The PDK used here is ASAP7 with modified .lib files: the timing, capacitance and power values were changed, while the .lef, .gds and wire RC files are unchanged. All results below are for the modified .lib, and differ from what the original PDK gives.

**config.mk**
```make
export PLATFORM = asap7
export DESIGN_NAME = shift_seq_flat
export DESIGN_NICKNAME = d
export VERILOG_FILES = /design/src/rtl/shift_seq_if.sv /design/src/rtl/shift_seq.sv /design/src/flat_wrapper.sv
export SDC_FILE = /design/constraint.sdc
export NUM_CORES = 1
export LEC_CHECK = 0
export ABC_AREA = 1
export BC_NLDM_LIB_FILES = /design/modified/asap7sc7p5t_AO_RVT_FF_nldm_211120.lib /design/modified/asap7sc7p5t_INVBUF_RVT_FF_nldm_220122.lib /design/modified/asap7sc7p5t_OA_RVT_FF_nldm_211120.lib /design/modified/asap7sc7p5t_SIMPLE_RVT_FF_nldm_211120.lib /design/modified/asap7sc7p5t_SEQ_RVT_FF_nldm_220123.lib
export BUFFER_PORTS_ARGS = -buffer_cell BUFx3_ASAP7_75t_R
export CORE_MARGIN = 2.5
export CORE_UTILIZATION = 56
export CORNER = BC
export DETAILED_ROUTE_END_ITERATION = 8
export GPL_TIMING_DRIVEN = 0
export PLACE_DENSITY = 0.8
export SYNTH_ARGS = -nofsm -noshare
export SYNTH_HDL_FRONTEND = slang
export SYNTH_SLANG_ARGS = --single-unit
```
**constraint.sdc**
```tcl
# times in ps, capacitances in fF
create_clock -name clock -period 130 [get_ports clock]
set_clock_uncertainty 10 [all_clocks]
set_input_delay 26 -clock clock [delete_from_list [all_inputs] [get_ports clock]]
set_output_delay 26 -clock clock [all_outputs]
set_load 1 [all_outputs]
```
**src/rtl/shift_seq_if.sv**
```systemverilog
// Request/response bundle between the shift sequencer and the stage that drives it.
// The requester uses the master modport; the sequencer uses the slave modport.
interface shift_seq_if #(
   parameter int WIDTH = 32,
   parameter int SHW   = 5
);
   logic             start;
   logic [WIDTH-1:0] data;
   logic [SHW-1:0]   amt;
   logic [1:0]       op;
   logic             busy;
   logic             done;
   logic [WIDTH-1:0] result;

   modport master (
      output start, data, amt, op,
      input  busy, done, result
   );

   modport slave (
      input  start, data, amt, op,
      output busy, done, result
   );
endinterface

```
**src/rtl/shift_seq.sv**
```systemverilog
// Multi-cycle shift sequencer: moves the operand one bit per clock until the
// captured amount is exhausted, then raises done for a single cycle.
module shift_seq #(
   parameter int WIDTH = 32,
   parameter int SHW   = 5
) (
   input  logic       clock,
   input  logic       resetn,
   shift_seq_if.slave bus
);

   localparam logic [1:0] ST_IDLE  = 2'b00;
   localparam logic [1:0] ST_SHIFT = 2'b01;
   localparam logic [1:0] ST_DONE  = 2'b10;

   localparam logic [SHW-1:0] CNT_ZERO = {SHW{1'b0}};
   localparam logic [SHW-1:0] CNT_ONE  = {{(SHW-1){1'b0}}, 1'b1};

   logic [1:0]       state_q,  state_d;
   logic [SHW-1:0]   count_q,  count_d;
   logic [1:0]       op_q,     op_d;
   logic [WIDTH-1:0] result_q, result_d;
   logic             busy_q;
   logic             done_q;

   // Next-state, shift-register and down-counter logic.
   always_comb begin
      state_d  = state_q;
      count_d  = count_q;
      op_d     = op_q;
      result_d = result_q;
      case (state_q)
         ST_IDLE: begin
            if (bus.start) begin
               result_d = bus.data;
               count_d  = bus.amt;
               op_d     = bus.op;
               if (bus.amt == CNT_ZERO) begin
                  state_d = ST_DONE;
               end else begin
                  state_d = ST_SHIFT;
               end
            end else begin
               state_d = ST_IDLE;
            end
         end
         ST_SHIFT: begin
            case (op_q)
               2'b00:   result_d = {1'b0, result_q[WIDTH-1:1]};
               2'b01:   result_d = {result_q[WIDTH-2:0], 1'b0};
               2'b10:   result_d = {result_q[WIDTH-1], result_q[WIDTH-1:1]};
               2'b11:   result_d = {result_q[0], result_q[WIDTH-1:1]};
               default: result_d = result_q;
            endcase
            count_d = count_q - CNT_ONE;
            if (count_q == CNT_ONE) begin
               state_d = ST_DONE;
            end else begin
               state_d = ST_SHIFT;
            end
         end
         ST_DONE: begin
            state_d = ST_IDLE;
         end
         default: begin
            state_d = ST_IDLE;
         end
      endcase
   end

   // State registers; busy/done are registered from the next state so they track it exactly.
   always_ff @(posedge clock or negedge resetn) begin
      if (!resetn) begin
         state_q  <= ST_IDLE;
         count_q  <= CNT_ZERO;
         op_q     <= 2'b00;
         result_q <= {WIDTH{1'b0}};
         busy_q   <= 1'b0;
         done_q   <= 1'b0;
      end else begin
         state_q  <= state_d;
         count_q  <= count_d;
         op_q     <= op_d;
         result_q <= result_d;
         busy_q   <= (state_d != ST_IDLE);
         done_q   <= (state_d == ST_DONE);
      end
   end

   assign bus.busy   = busy_q;
   assign bus.done   = done_q;
   assign bus.result = result_q;

endmodule

```
**src/flat_wrapper.sv**
```systemverilog
// flat-port wrapper written by rule: the top's interface ports become plain ports
module shift_seq_flat 
#(
   parameter int WIDTH = 32,
   parameter int SHW   = 5
)
  (clock, resetn, bus_start, bus_data, bus_amt, bus_op, bus_busy, bus_done, bus_result);
  shift_seq_if #(.WIDTH(WIDTH), .SHW(SHW)) bus_i ();
  input  logic clock;
  input  logic resetn;
  input wire logic [$bits(bus_i.start)-1:0] bus_start;
  input wire logic [$bits(bus_i.data)-1:0] bus_data;
  input wire logic [$bits(bus_i.amt)-1:0] bus_amt;
  input wire logic [$bits(bus_i.op)-1:0] bus_op;
  output wire logic [$bits(bus_i.busy)-1:0] bus_busy;
  output wire logic [$bits(bus_i.done)-1:0] bus_done;
  output wire logic [$bits(bus_i.result)-1:0] bus_result;
  assign bus_i.start = bus_start;
  assign bus_i.data = bus_data;
  assign bus_i.amt = bus_amt;
  assign bus_i.op = bus_op;
  assign bus_busy = bus_i.busy;
  assign bus_done = bus_i.done;
  assign bus_result = bus_i.result;
  shift_seq #(.WIDTH(WIDTH), .SHW(SHW)) u_core (.clock(clock), .resetn(resetn), .bus(bus_i));
endmodule
```
**asap7_excerpts/config.mk**
```make
# Excerpt of asap7/config.mk
# A value set with ?= is a default, which the design's own settings replace.
export DONT_USE_CELLS          = *x1p*_ASAP7* *xp*_ASAP7*
export DONT_USE_CELLS          += SDF* ICG*
export IO_PLACER_H             ?= M4
export IO_PLACER_V             ?= M5
export MIN_ROUTING_LAYER       ?= M2
export MIN_CLK_ROUTING_LAYER   ?= M4
export MAX_ROUTING_LAYER       ?= M7
```
**asap7_excerpts/tech.lef**
```lef
# Excerpt of asap7/lef/asap7_tech_1x_201209.lef
LAYER M1
  TYPE ROUTING ;
  DIRECTION VERTICAL ;
  PITCH 0.036 ;
  WIDTH 0.018 ;
END M1
LAYER M2
  TYPE ROUTING ;
  DIRECTION HORIZONTAL ;
  WIDTH 0.018 ;
  PITCH 0.045 0.036 ;
END M2
LAYER M3
  TYPE ROUTING ;
  DIRECTION VERTICAL ;
  PITCH 0.036 ;
  WIDTH 0.018 ;
END M3
LAYER M4
  TYPE ROUTING ;
  DIRECTION HORIZONTAL ;
  PITCH 0.048 ;
  WIDTH 0.024 ;
END M4
LAYER M5
  TYPE ROUTING ;
  DIRECTION VERTICAL ;
  PITCH 0.048 ;
  WIDTH 0.024 ;
END M5
LAYER M6
  TYPE ROUTING ;
  DIRECTION HORIZONTAL ;
  PITCH 0.064 ;
  WIDTH 0.032 ;
END M6
LAYER M7
  TYPE ROUTING ;
  DIRECTION VERTICAL ;
  PITCH 0.064 ;
  WIDTH 0.032 ;
  TYPE ROUTING ;
  DIRECTION VERTICAL ;
END M7
# Excerpt of asap7/lef/asap7sc7p5t_28_R_1x_220121a.lef
SITE asap7sc7p5t
  CLASS CORE ;
  SIZE 0.054 BY 0.270 ;
END asap7sc7p5t
```
**asap7_excerpts/setRC.tcl**
```tcl
# Excerpt of asap7/setRC.tcl
# kohm/um and fF/um, for estimates until the routed wires are extracted.
set_layer_rc -layer M2 -resistance 4.62311E-02 -capacitance 1.84542E-01
set_layer_rc -layer M3 -resistance 3.63251E-02 -capacitance 1.53955E-01
set_layer_rc -layer M4 -resistance 2.03083E-02 -capacitance 1.89434E-01
set_layer_rc -layer M5 -resistance 1.93005E-02 -capacitance 1.71593E-01
set_layer_rc -layer M6 -resistance 1.18619E-02 -capacitance 1.76146E-01
set_layer_rc -layer M7 -resistance 1.25311E-02 -capacitance 1.47030E-01
set_wire_rc -signal -resistance 3.23151E-02 -capacitance 1.73323E-01
set_wire_rc -clock -resistance 5.13971E-02 -capacitance 1.44549E-01
```
**asap7_excerpts/modified/cells.lib**
```liberty
/* Modified .lib (not the original ASAP7 values) */
/* An excerpt, not the whole library; the values are the modified ones that the flow read. Cells:
   for some kinds of gate, the type with the most instances after synthesis. It also covers part of
   the worst setup path after synthesis. Delay tables are given for some arcs of that path, cut to
   the rows and columns near its slews and loads. Of an arc's conditions, only those that set its
   delay on the path are kept. Further tables are examples, with their first few index points only.
   Units and nominal conditions, the same in each file, are given once. Other cells, attributes and
   tables are omitted. */
/* /design/modified/asap7sc7p5t_AO_RVT_FF_nldm_211120.lib (modified) */
library (asap7sc7p5t_AO_RVT_FF_nldm_211120) {
  delay_model : table_lookup;
  capacitive_load_unit (1,ff);
  leakage_power_unit : "1pW";
  time_unit : "1ps";
  voltage_unit : "1V";
  input_threshold_pct_fall : 50;
  input_threshold_pct_rise : 50;
  nom_voltage : 0.77;
  output_threshold_pct_fall : 50;
  output_threshold_pct_rise : 50;
  slew_lower_threshold_pct_fall : 10;
  slew_lower_threshold_pct_rise : 10;
  slew_upper_threshold_pct_fall : 90;
  slew_upper_threshold_pct_rise : 90;
  lu_table_template (delay_template_7x7_x1) {
    variable_1 : input_net_transition;
    variable_2 : total_output_net_capacitance;
  }
  cell (AOI21x1_ASAP7_75t_R) {
    area : 0.11664;
    leakage_power () {
      value : 80.7926;
    }
    pin (Y) {
      direction : output;
      function : "(!A1 * !B) + (!A2 * !B)";
      timing () {
        related_pin : "A1";
        timing_sense : negative_unate;
        timing_type : combinational;
        cell_rise (delay_template_7x7_x1) {
          index_1 ("5, 10, 20");
          index_2 ("0.36, 0.72");
          values ( \
            "5.1326, 6.02376", \
            "5.94118, 6.93188", \
            "7.04745, 8.18819" \
          );
        }
      }
    }
    pin (A1) {
      direction : input;
      capacitance : 1.26459;
      rise_capacitance : 1.24775;
      fall_capacitance : 1.26459;
    }
    pin (A2) {
      direction : input;
      capacitance : 1.11157;
      rise_capacitance : 1.11062;
      fall_capacitance : 1.11157;
    }
    pin (B) {
      direction : input;
      capacitance : 1.26645;
      rise_capacitance : 1.26645;
      fall_capacitance : 1.26391;
    }
  }
}
/* /design/modified/asap7sc7p5t_INVBUF_RVT_FF_nldm_220122.lib (modified) */
library (asap7sc7p5t_INVBUF_RVT_FF_nldm_211120) {
  lu_table_template (delay_template_7x7_x1) {
    variable_1 : input_net_transition;
    variable_2 : total_output_net_capacitance;
  }
  cell (BUFx2_ASAP7_75t_R) {
    area : 0.0729;
    leakage_power () {
      value : 112.202;
    }
    pin (Y) {
      direction : output;
      function : "A";
    }
    pin (A) {
      direction : input;
      capacitance : 0.657828;
      rise_capacitance : 0.657828;
      fall_capacitance : 0.657445;
    }
  }
  cell (BUFx3_ASAP7_75t_R) {
    area : 0.08748;
    pin (Y) {
      direction : output;
      function : "A";
      timing () {
        related_pin : "A";
        timing_sense : positive_unate;
        timing_type : combinational;
        cell_rise (delay_template_7x7_x1) {
          index_1 ("10, 20, 40");
          index_2 ("11.52, 23.04, 46.08");
          values ( \
            "14.9315, 21.6161, 34.8694", \
            "16.678, 23.3648, 36.6282", \
            "19.121, 25.7782, 39.0486" \
          );
        }
      }
    }
    pin (A) {
      direction : input;
      capacitance : 0.790605;
      rise_capacitance : 0.790437;
      fall_capacitance : 0.790605;
    }
  }
  cell (BUFx4f_ASAP7_75t_R) {
    area : 0.11664;
    pin (Y) {
      direction : output;
      function : "A";
      timing () {
        related_pin : "A";
        timing_sense : positive_unate;
        timing_type : combinational;
        cell_rise (delay_template_7x7_x1) {
          index_1 ("10, 20, 40");
          index_2 ("5.76, 11.52");
          values ( \
            "10.5112, 13.1856", \
            "12.2298, 14.8924", \
            "14.5697, 17.2914" \
          );
        }
      }
    }
    pin (A) {
      direction : input;
      capacitance : 1.24254;
      rise_capacitance : 1.24254;
      fall_capacitance : 1.2419;
    }
  }
  cell (INVx1_ASAP7_75t_R) {
    area : 0.04374;
    leakage_power () {
      value : 31.9639;
    }
    pin (Y) {
      direction : output;
      function : "!A";
    }
    pin (A) {
      direction : input;
      capacitance : 0.64953;
      rise_capacitance : 0.649494;
      fall_capacitance : 0.64953;
    }
  }
  cell (INVx3_ASAP7_75t_R) {
    area : 0.0729;
    pin (Y) {
      direction : output;
      function : "!A";
      timing () {
        related_pin : "A";
        timing_sense : negative_unate;
        timing_type : combinational;
        cell_fall (delay_template_7x7_x1) {
          index_1 ("10, 20, 40");
          index_2 ("2.88, 5.76, 11.52");
          values ( \
            "6.0204, 8.36901, 12.4946", \
            "7.66044, 10.7595, 15.5423", \
            "9.65024, 13.8224, 20.1958" \
          );
        }
      }
    }
    pin (A) {
      direction : input;
      capacitance : 1.86148;
      rise_capacitance : 1.86074;
      fall_capacitance : 1.86148;
    }
  }
}
/* /design/modified/asap7sc7p5t_OA_RVT_FF_nldm_211120.lib (modified) */
library (asap7sc7p5t_OA_RVT_FF_nldm_211120) {
  lu_table_template (delay_template_7x7_x1) {
    variable_1 : input_net_transition;
    variable_2 : total_output_net_capacitance;
  }
  power_lut_template (power_template_7x7_x1) {
    variable_1 : input_transition_time;
    variable_2 : total_output_net_capacitance;
  }
  cell (OAI21x1_ASAP7_75t_R) {
    area : 0.11664;
    leakage_power () {
      value : 97.9848;
    }
    pin (Y) {
      direction : output;
      function : "(!A1 * !A2) + (!B)";
      timing () {
        related_pin : "B";
        timing_sense : negative_unate;
        timing_type : combinational;
        when : "(!A1 * A2)";
        cell_fall (delay_template_7x7_x1) {
          index_1 ("5, 10, 20");
          index_2 ("0.72, 1.44, 2.88");
          values ( \
            "5.19617, 6.43782, 8.82187", \
            "6.30513, 7.58747, 9.96114", \
            "7.83265, 9.50851, 12.3391" \
          );
        }
      }
      internal_power () {
        related_pin : "B";
        when : "(!A1 * A2)";
        rise_power (power_template_7x7_x1) {
          index_1 ("5, 10");
          index_2 ("0.72, 1.44, 2.88");
          values ( \
            "0.412465, 0.42044, 0.431532", \
            "0.402909, 0.407722, 0.417891" \
          );
        }
      }
    }
    pin (A1) {
      direction : input;
      capacitance : 1.2516;
      rise_capacitance : 1.2516;
      fall_capacitance : 1.23717;
    }
    pin (A2) {
      direction : input;
      capacitance : 1.08971;
      rise_capacitance : 1.08839;
      fall_capacitance : 1.08971;
    }
    pin (B) {
      direction : input;
      capacitance : 1.39268;
      rise_capacitance : 1.39205;
      fall_capacitance : 1.39268;
    }
  }
}
/* /design/modified/asap7sc7p5t_SIMPLE_RVT_FF_nldm_211120.lib (modified) */
library (asap7sc7p5t_SIMPLE_RVT_FF_nldm_250407) {
  lu_table_template (delay_template_7x7) {
    variable_1 : input_net_transition;
    variable_2 : total_output_net_capacitance;
  }
  power_lut_template (power_template_7x7) {
    variable_1 : input_transition_time;
    variable_2 : total_output_net_capacitance;
  }
  cell (AND2x2_ASAP7_75t_R) {
    area : 0.08748;
    cell_leakage_power : 104.184;
    leakage_power () {
      value : 104.184;
    }
    pin (Y) {
      direction : output;
      function : "(A * B)";
      timing () {
        related_pin : "A";
        timing_sense : positive_unate;
        timing_type : combinational;
        cell_rise (delay_template_7x7) {
          index_1 ("5, 10");
          index_2 ("1.44, 2.88");
          values ( \
            "9.82207, 11.5039", \
            "10.4777, 12.1579" \
          );
        }
      }
    }
    pin (A) {
      direction : input;
      capacitance : 0.62208;
      rise_capacitance : 0.62208;
      fall_capacitance : 0.60966;
    }
    pin (B) {
      direction : input;
      capacitance : 0.634712;
      rise_capacitance : 0.633753;
      fall_capacitance : 0.634712;
    }
  }
  cell (NAND2x1_ASAP7_75t_R) {
    area : 0.08748;
    cell_leakage_power : 102.232;
    leakage_power () {
      value : 102.232;
    }
    pin (Y) {
      direction : output;
      function : "(!A) + (!B)";
      timing () {
        related_pin : "B";
        timing_sense : negative_unate;
        timing_type : combinational;
        cell_rise (delay_template_7x7) {
          index_1 ("10, 20");
          index_2 ("1.44, 2.88");
          values ( \
            "7.23896, 10.1398", \
            "9.3732, 12.6033" \
          );
        }
      }
      internal_power () {
        related_pin : "B";
        rise_power (power_template_7x7) {
          index_1 ("5, 10");
          index_2 ("0.72, 1.44, 2.88");
          values ( \
            "0.3082, 0.336963, 0.36328", \
            "0.281097, 0.306051, 0.335077" \
          );
        }
      }
    }
    pin (A) {
      direction : input;
      capacitance : 1.18688;
      rise_capacitance : 1.18688;
      fall_capacitance : 1.14984;
    }
    pin (B) {
      direction : input;
      capacitance : 1.1886;
      rise_capacitance : 1.18683;
      fall_capacitance : 1.1886;
    }
  }
  cell (NOR2x1_ASAP7_75t_R) {
    area : 0.08748;
    cell_leakage_power : 49.084;
    leakage_power () {
      value : 49.084;
    }
    pin (Y) {
      direction : output;
      function : "(!A * !B)";
      timing () {
        related_pin : "A";
        timing_sense : negative_unate;
        timing_type : combinational;
        cell_rise (delay_template_7x7) {
          index_1 ("5, 10");
          index_2 ("0.72, 1.44");
          values ( \
            "6.24663, 7.9858", \
            "7.36866, 9.16334" \
          );
        }
      }
    }
    pin (A) {
      direction : input;
      capacitance : 1.01318;
      rise_capacitance : 0.979058;
      fall_capacitance : 1.01318;
    }
    pin (B) {
      direction : input;
      capacitance : 1.0269;
      rise_capacitance : 1.0269;
      fall_capacitance : 1.02507;
    }
  }
  cell (OR2x2_ASAP7_75t_R) {
    area : 0.08748;
    cell_leakage_power : 127.091;
    leakage_power () {
      value : 127.091;
    }
    pin (Y) {
      direction : output;
      function : "(A) + (B)";
      timing () {
        related_pin : "A";
        timing_sense : positive_unate;
        timing_type : combinational;
        cell_rise (delay_template_7x7) {
          index_1 ("5, 10");
          index_2 ("1.44, 2.88, 5.76");
          values ( \
            "11.2841, 13.1448, 16.425", \
            "12.5171, 14.3729, 17.6592" \
          );
        }
      }
    }
    pin (A) {
      direction : input;
      capacitance : 0.648754;
      rise_capacitance : 0.634507;
      fall_capacitance : 0.648754;
    }
    pin (B) {
      direction : input;
      capacitance : 0.646407;
      rise_capacitance : 0.646407;
      fall_capacitance : 0.645762;
    }
  }
  cell (TIEHIx1_ASAP7_75t_R) {
    area : 0.04374;
    cell_leakage_power : 0.726471;
    leakage_power () {
      value : 0.726471;
    }
    pin (H) {
      direction : output;
      function : "1";
    }
  }
  cell (XOR2x2_ASAP7_75t_R) {
    area : 0.16038;
    cell_leakage_power : 126.176;
    leakage_power () {
      value : 126.176;
    }
    pin (Y) {
      direction : output;
      function : "(A * !B) + (!A * B)";
      timing () {
        related_pin : "A";
        timing_sense : non_unate;
        timing_type : combinational;
        cell_rise (delay_template_7x7) {
          index_1 ("5, 10");
          index_2 ("1.44, 2.88");
          values ( \
            "17.8379, 19.8343", \
            "18.971, 20.9705" \
          );
        }
      }
    }
    pin (A) {
      direction : input;
      capacitance : 1.09541;
      rise_capacitance : 1.01059;
      fall_capacitance : 1.09541;
    }
    pin (B) {
      direction : input;
      capacitance : 1.18991;
      rise_capacitance : 1.18991;
      fall_capacitance : 1.18272;
    }
  }
}
/* /design/modified/asap7sc7p5t_SEQ_RVT_FF_nldm_220123.lib (modified) */
library (asap7sc7p5t_SEQ_RVT_FF_nldm_220123) {
  lu_table_template (delay_template_7x7) {
    variable_1 : input_net_transition;
    variable_2 : total_output_net_capacitance;
  }
  power_lut_template (passive_power_template_7x1) {
    variable_1 : input_transition_time;
  }
  cell (DFFASRHQNx1_ASAP7_75t_R) {
    area : 0.37908;
    leakage_power () {
      value : 232.619;
    }
    pin (QN) {
      direction : output;
      function : "IQN";
      timing () {
        related_pin : "CLK";
        timing_sense : non_unate;
        timing_type : rising_edge;
        cell_rise (delay_template_7x7) {
          index_1 ("5, 10, 20");
          index_2 ("5.76, 11.52");
          values ( \
            "36.949, 47.8146", \
            "37.9562, 48.8462", \
            "39.7453, 50.6312" \
          );
        }
      }
    }
    pin (CLK) {
      direction : input;
      capacitance : 0.518247;
      rise_capacitance : 0.518247;
      fall_capacitance : 0.518047;
      internal_power () {
        when : "(!D * !RESETN * !SETN * !QN)";
        rise_power (passive_power_template_7x1) {
          index_1 ("5, 10");
          values ( \
            "0.291015, 0.286804" \
          );
        }
      }
    }
    pin (D) {
      direction : input;
      capacitance : 0.642132;
      rise_capacitance : 0.642132;
      fall_capacitance : 0.639126;
    }
    pin (RESETN) {
      direction : input;
      capacitance : 0.826996;
      rise_capacitance : 0.826996;
      fall_capacitance : 0.824312;
    }
    pin (SETN) {
      direction : input;
      capacitance : 1.19939;
      rise_capacitance : 1.19697;
      fall_capacitance : 1.19939;
    }
    ff (IQN,IQNN) {
      clear : "!SETN";
      clocked_on : "CLK";
      next_state : "!D";
      preset : "!RESETN";
    }
  }
}
```
# results with the modified .lib
# Yosys cells after proc, flatten, opt, wreduce, memory -nomap -nowiden
# Cells that the tools add are included.
# classes
reduce_logical,8
mux,9
addsub,1
eq_ne,8
# ops
cell,count
one-hot mux 32 bit (4 select lines),1
one-hot mux 32 bit (2 select lines),1
2-to-1 mux 32 bit,1
one-hot mux 5 bit (2 select lines),1
"equality test 2 bit, second input constant",3
2-to-1 mux 2 bit,3
"equality test 5 x 1 -> 1 bit, second input constant",1
zero test 5 bit,1
2-to-1 mux 5 bit,1
"subtractor 5 x 1 -> 5 bit, second input constant",1
"equality test 2 x 1 -> 1 bit, second input constant",2
zero test 2 bit,2
"inequality test 2 bit, second input constant",2
one-hot mux 2 bit (2 select lines),1
AND reduction 2 bit,2
nonzero test 2 bit,2
AND reduction 3 bit,1
# totals
word_cells,33
input_bits,42
ff_bits,43

# Logic depth before layout (Yosys ltp)
# logic_depth
word_depth,5
depth_mapped,7
depth_no_buf,5

# Least setup slack after synthesis
# Ideal clock, no wire load.
# synth_path
path_kind,reg2reg
from,reg u_core.state_q[0]
to,"reg u_core.result_q[10], in the netlist u_core.bus.result[10]"
required_time_ps,110.2
setup_ps,9.8
period_less_slack_ps,120.8
stages_incl_launch_ff,7
arrival_time_ps,101.0
setup_slack_ps,9.2
path_cell_list,DFFASRHQNx1 INVx3 NAND2x1 BUFx4f BUFx3 OAI21x1 AOI21x1
# synth_via
elab_chain_cells,3
word_cells_on_any_way,6
classes_between,2 x eq/ne; 1 x mux; 3 x reduce/logical
# synth_rtl
item,line,source
from (decl),shift_seq.sv:19,"logic [1:0] state_q, state_d;"
from (signal assigned),shift_seq.sv:81,state_q <= state_d;
equality test 2 x 1 -> 1 bit / zero test 2 bit (equally long branches),shift_seq.sv:32,case (state_q)
nonzero test 2 bit (no source line) / inequality test 2 bit (equally long branches),--,
AND reduction 2 bit (no source line),--,
to (signal assigned),shift_seq.sv:77,result_q <= {WIDTH{1'b0}};
to (signal assigned),shift_seq.sv:84,result_q <= result_d;
to (decl),shift_seq.sv:22,"logic [WIDTH-1:0] result_q, result_d;"
# Parallel ways exist; a longest one is shown, timed or not.
# A chain may end at the register's enable or synchronous reset.

# Use of the excerpt's cells after synthesis
# synth_cells_by_type
cell_type,count,area_um2
NAND2x1,73,6.386
DFFASRHQNx1,42,15.921
OAI21x1,42,4.899
INVx1,40,1.750
AOI21x1,35,4.082
AND2x2,34,2.974
BUFx2,15,1.094
NOR2x1,4,0.350
OR2x2,4,0.350
BUFx3,3,0.262
XOR2x2,1,0.160
BUFx4f,1,0.117
INVx3,1,0.073
TIEHIx1,1,0.044
types not in the excerpt (10),51,5.351
total,347,43.813

# Cell delays on the worst setup path before layout
# Ideal clock, no wire load.
# synth_launch
path_kind,reg2reg
launch_clk_at_ps,0.0
# synth_arcs
cell_type,pins,edge_in_out,input_transition_ps,fanout,load_cap_fF,arc_delay_ps
DFFASRHQNx1,CLK->QN,rise->rise,0.0,4,6.03,36.5
INVx3,A->Y,rise->fall,29.9,3,2.94,8.7
NAND2x1,B->Y,fall->rise,10.7,3,2.56,9.7
BUFx4f,A->Y,rise->rise,14.9,10,10.50,13.5
BUFx3,A->Y,rise->rise,12.2,10,13.92,16.7
OAI21x1,B->Y,rise->fall,20.0,1,1.26,9.1
AOI21x1,A1->Y,fall->rise,10.9,1,0.64,6.8
# synth_capture
arrival_time_ps,101.0
required_time_ps,110.2
setup_slack_ps,9.2

# results with the modified .lib
==> impl_results.md <==
* CP top delay family: buffers and inverters
* DR DRC count at 0
* Antenna viol nets, final at 0
* Via Count at between 3k and 4k
* Most frequent cells in the layout: 80 x BUFx3, 73 x NAND2x1, 56 x BUFx2
* Ratio of final minimum period to clock period at 0.9740
* CP Class: reg2reg
* Initial Util at 0.5761
* Final wirelength at a little over 1 mm
* Slew headroom at 0.7227
* CTS tree: built
* Sequential power share at 0.236
* First-pass GRT wire length at 1.657 mm
* Slowest cell on crit path: DFFASRHQNx1
* P_sw at 2.007 mW
* Max capacitance violation total at 0
* Core Area at 76.05 um^2
* Total power at around 4.4 mW
* Worst setup SP type: flop
* Synth Area per Inst at roughly 0.13 um^2
* Synth cell types at 24
* Final global-route overflow total at 0
* Gr usage total at 0.06540
* Drt pass-1 iters at 2
* Largest net degree at the start of global routing at 43
* LEAKAGE at ~38 nW
* # fillers at 444
* Dpl cell area at 54.03 um^2
* Buf/Inv on CP at 2
* GPL Wtd Cong at roughly 0.53
* Worst slack at placement at roughly 0.73 ps
* Sequential fraction of the synthesis area at 0.3634
* Mapped Area at 43.81 um^2
* Final nets at between 500 and 600
* Slew Viols, Final at 0
* Final Setup Violations at 0
* Total clock sinks at 42
* Synth Register Bits at 42
* Detail Placement HPWL at 778.3 um
* Skew-Pair Late Insertion Delay at 27 ps
* N_diodes at 0
* CTS clk-pin slew, worst paths at 21 ps
* Power share of the clock group at 0.065
* Max Fclk at 7897 MHz
* # H-tree levels at 2
* Final Hold Viols at 0
* Syn Inst Count at 347
* DR WL/cell at approximately 1.8 um
* CP Capture Type: flop
* Syn. warnings at 1
* Port Buffer Count at 75
* CP Data Required Time at 137 ps
* Switching share of power at 0.4538
* Crit-path max cell delay at 30 ps
* CTS buffer count at 5
* Ports at 76
* Worst Hold Class: in2reg
* Starting DRC count in detailed routing at 83
* Layout cell share with drive strength beyond 1 at 0.4275
* Most common cell after layout, fill and taps aside: BUFx3
* Longest Clk Path Bufs at 2
* Max VDD drop at 17.40 mV
* Crit path max fanout at 10
* Post-route cell area at 57.63 um^2
* Vias in the first global route at 3366
* CP Data Arrival Time at 134 ps
* Worst-Margin Slew at 88.74 ps
* Minimum clock period at ~130 ps
* RSZ-0062 raised after global routing: no
* Die span in y at 13.85 um
* Combinational Power Share at 0.699
* Site Rows at 32
* Cell Int Power at 2.415 mW
* CP Cell Sequence: BUFx6f, NAND3x1, BUFx2, OAI21x1, AOI21x1
* Clock root buffer: BUFx2
* Fin util at 0.7579
* Die area at 191.7 um^2
* Power Density at 76730 nW/um^2
* Area grow syn2layout at 31.55%
* Worst setup margin at 3.375 ps
* Die width at about 14 um
* Fin Setup TNS at 0 ps
* Post-DR vias/cell at 6.023
* Status: finished, final reports clean
-- cell usage after synthesis, drive strengths merged --
| master | n | area (um^2) |
|---|---|---|
| NAND3 | 3 | 0.4811 |
| OR2 | 4 | 0.3499 |
| XOR2 | 1 | 0.1604 |
| DFFASRHQN | 42 | 15.92 |
| AND3 | 4 | 0.3499 |
| AND4 | 1 | 0.1021 |
| AO21 | 5 | 0.4374 |
| AND2 | 34 | 2.974 |
| AOI22 | 1 | 0.1458 |
| OA21 | 31 | 3.164 |
| NAND2 | 73 | 6.386 |
| OAI21 | 42 | 4.899 |
| NOR2 | 5 | 0.4957 |
| TIEHI | 1 | 0.04374 |
| INV | 44 | 2.056 |
| BUF | 21 | 1.764 |
| AOI21 | 35 | 4.082 |
-- cells by family (layout without fill, tap and decap cells) --
logic type             count (synthesis)  in the layout  share of synthesized area
flip-flops                            42             42                     0.3634
XOR/XNOR                               1              1                   0.003661
buffers and inverters                 65            187                    0.08719
AND/OR/NAND/NOR                      124            124                     0.2542
AO/OA/AOI/OAI                        114            114                     0.2905
other                                  1             42                  0.0009983
-- flip-flops by register name, indices dropped and copies added, names as in the netlist --
signal             flops
u_core.bus.busy        1
u_core.bus.done        1
u_core.bus.result     32
u_core.count_q         5
u_core.op_q            2
u_core.state_q         1
-- path summary, 6_finish.rpt --
kind / start / end / slack (ps) / cells past startpoint
setup / recovery: u_core.bus.done / u_core.bus.result[3] / 3 / 5
hold / removal: bus_op[0] / u_core.op_q[0] / 5 / 3
setup reg to reg: u_core.bus.done / u_core.bus.result[3] / 3 / 5
hold reg to reg: u_core.bus.result[0] / u_core.bus.result[0] / 18 / 1
max in group asynchronous: resetn / u_core.op_q[1] / 76 / 3
min in group asynchronous: resetn / u_core.bus.result[15] / 6 / 3
-- worst register-to-register path: cells and delay by family (launching register included) --
family,cells,stage delay (ps)
AO/OA/AOI/OAI,2,19
buffers and inverters,2,37
flip-flops,1,30
AND/OR/NAND/NOR,1,21
-- power groups by stage --
stage               logic [mW]  clock network [mW]  registers, mW
finish                    3.09               0.289           1.04
floorplan                 2.40                   0           1.04
detailed placement        3.03                   0           1.07
CTS                       3.09               0.290           1.05
global route              3.25               0.305           1.06
global placement          3.01                   0           1.07
-- per-stage QoR --
step | hold WS, ps | instances
2_1_floorplan | 4.844 | 388
3_3_place_gp | 17.11 | 527
3_5_place_dp | 17.24 | 527
4_1_cts | 3.674 | 571
5_1_grt | 2.702 | 574
6_report | 4.820 | 574
-- routing by layer --
layer,wire (um),up-vias,GRT usage
M5,53,0,0.02498
M6,0,0,0
M7,0,-,0
M2,356,1842,0.1349
M4,114,47,0.03228
M3,491,188,0.1274
M1,-,1380,-
-- repair_timing --
item,4_1_cts,5_1_grt
gates resized for setup,0,1
setup buffers,1,2
endpoints found under the setup margin,10,26
hold endpoints to repair,38,1
pin swaps,0,0
hold buffers,35,1
-- cell type report --
| cell class | count | area, um^2 | area share |
|---|---|---|---|
| Clock inverter | 2 | 0.1458 | 0.002530 |
| Sequential cell | 42 | 15.92 | 0.2762 |
| Inverter | 44 | 2.056 | 0.03567 |
| Tie cell | 42 | 1.837 | 0.03187 |
| Clock buffer | 6 | 0.5395 | 0.009360 |
| Multi-Input combinational cell | 239 | 24.03 | 0.4169 |
| Tap cell | 64 | 1.866 | 0.03238 |
| Timing Repair Buffer | 114 | 9.448 | 0.1639 |
| Buffer | 21 | 1.793 | 0.03112 |
Note: power is estimated with default switching activity, not from simulation.
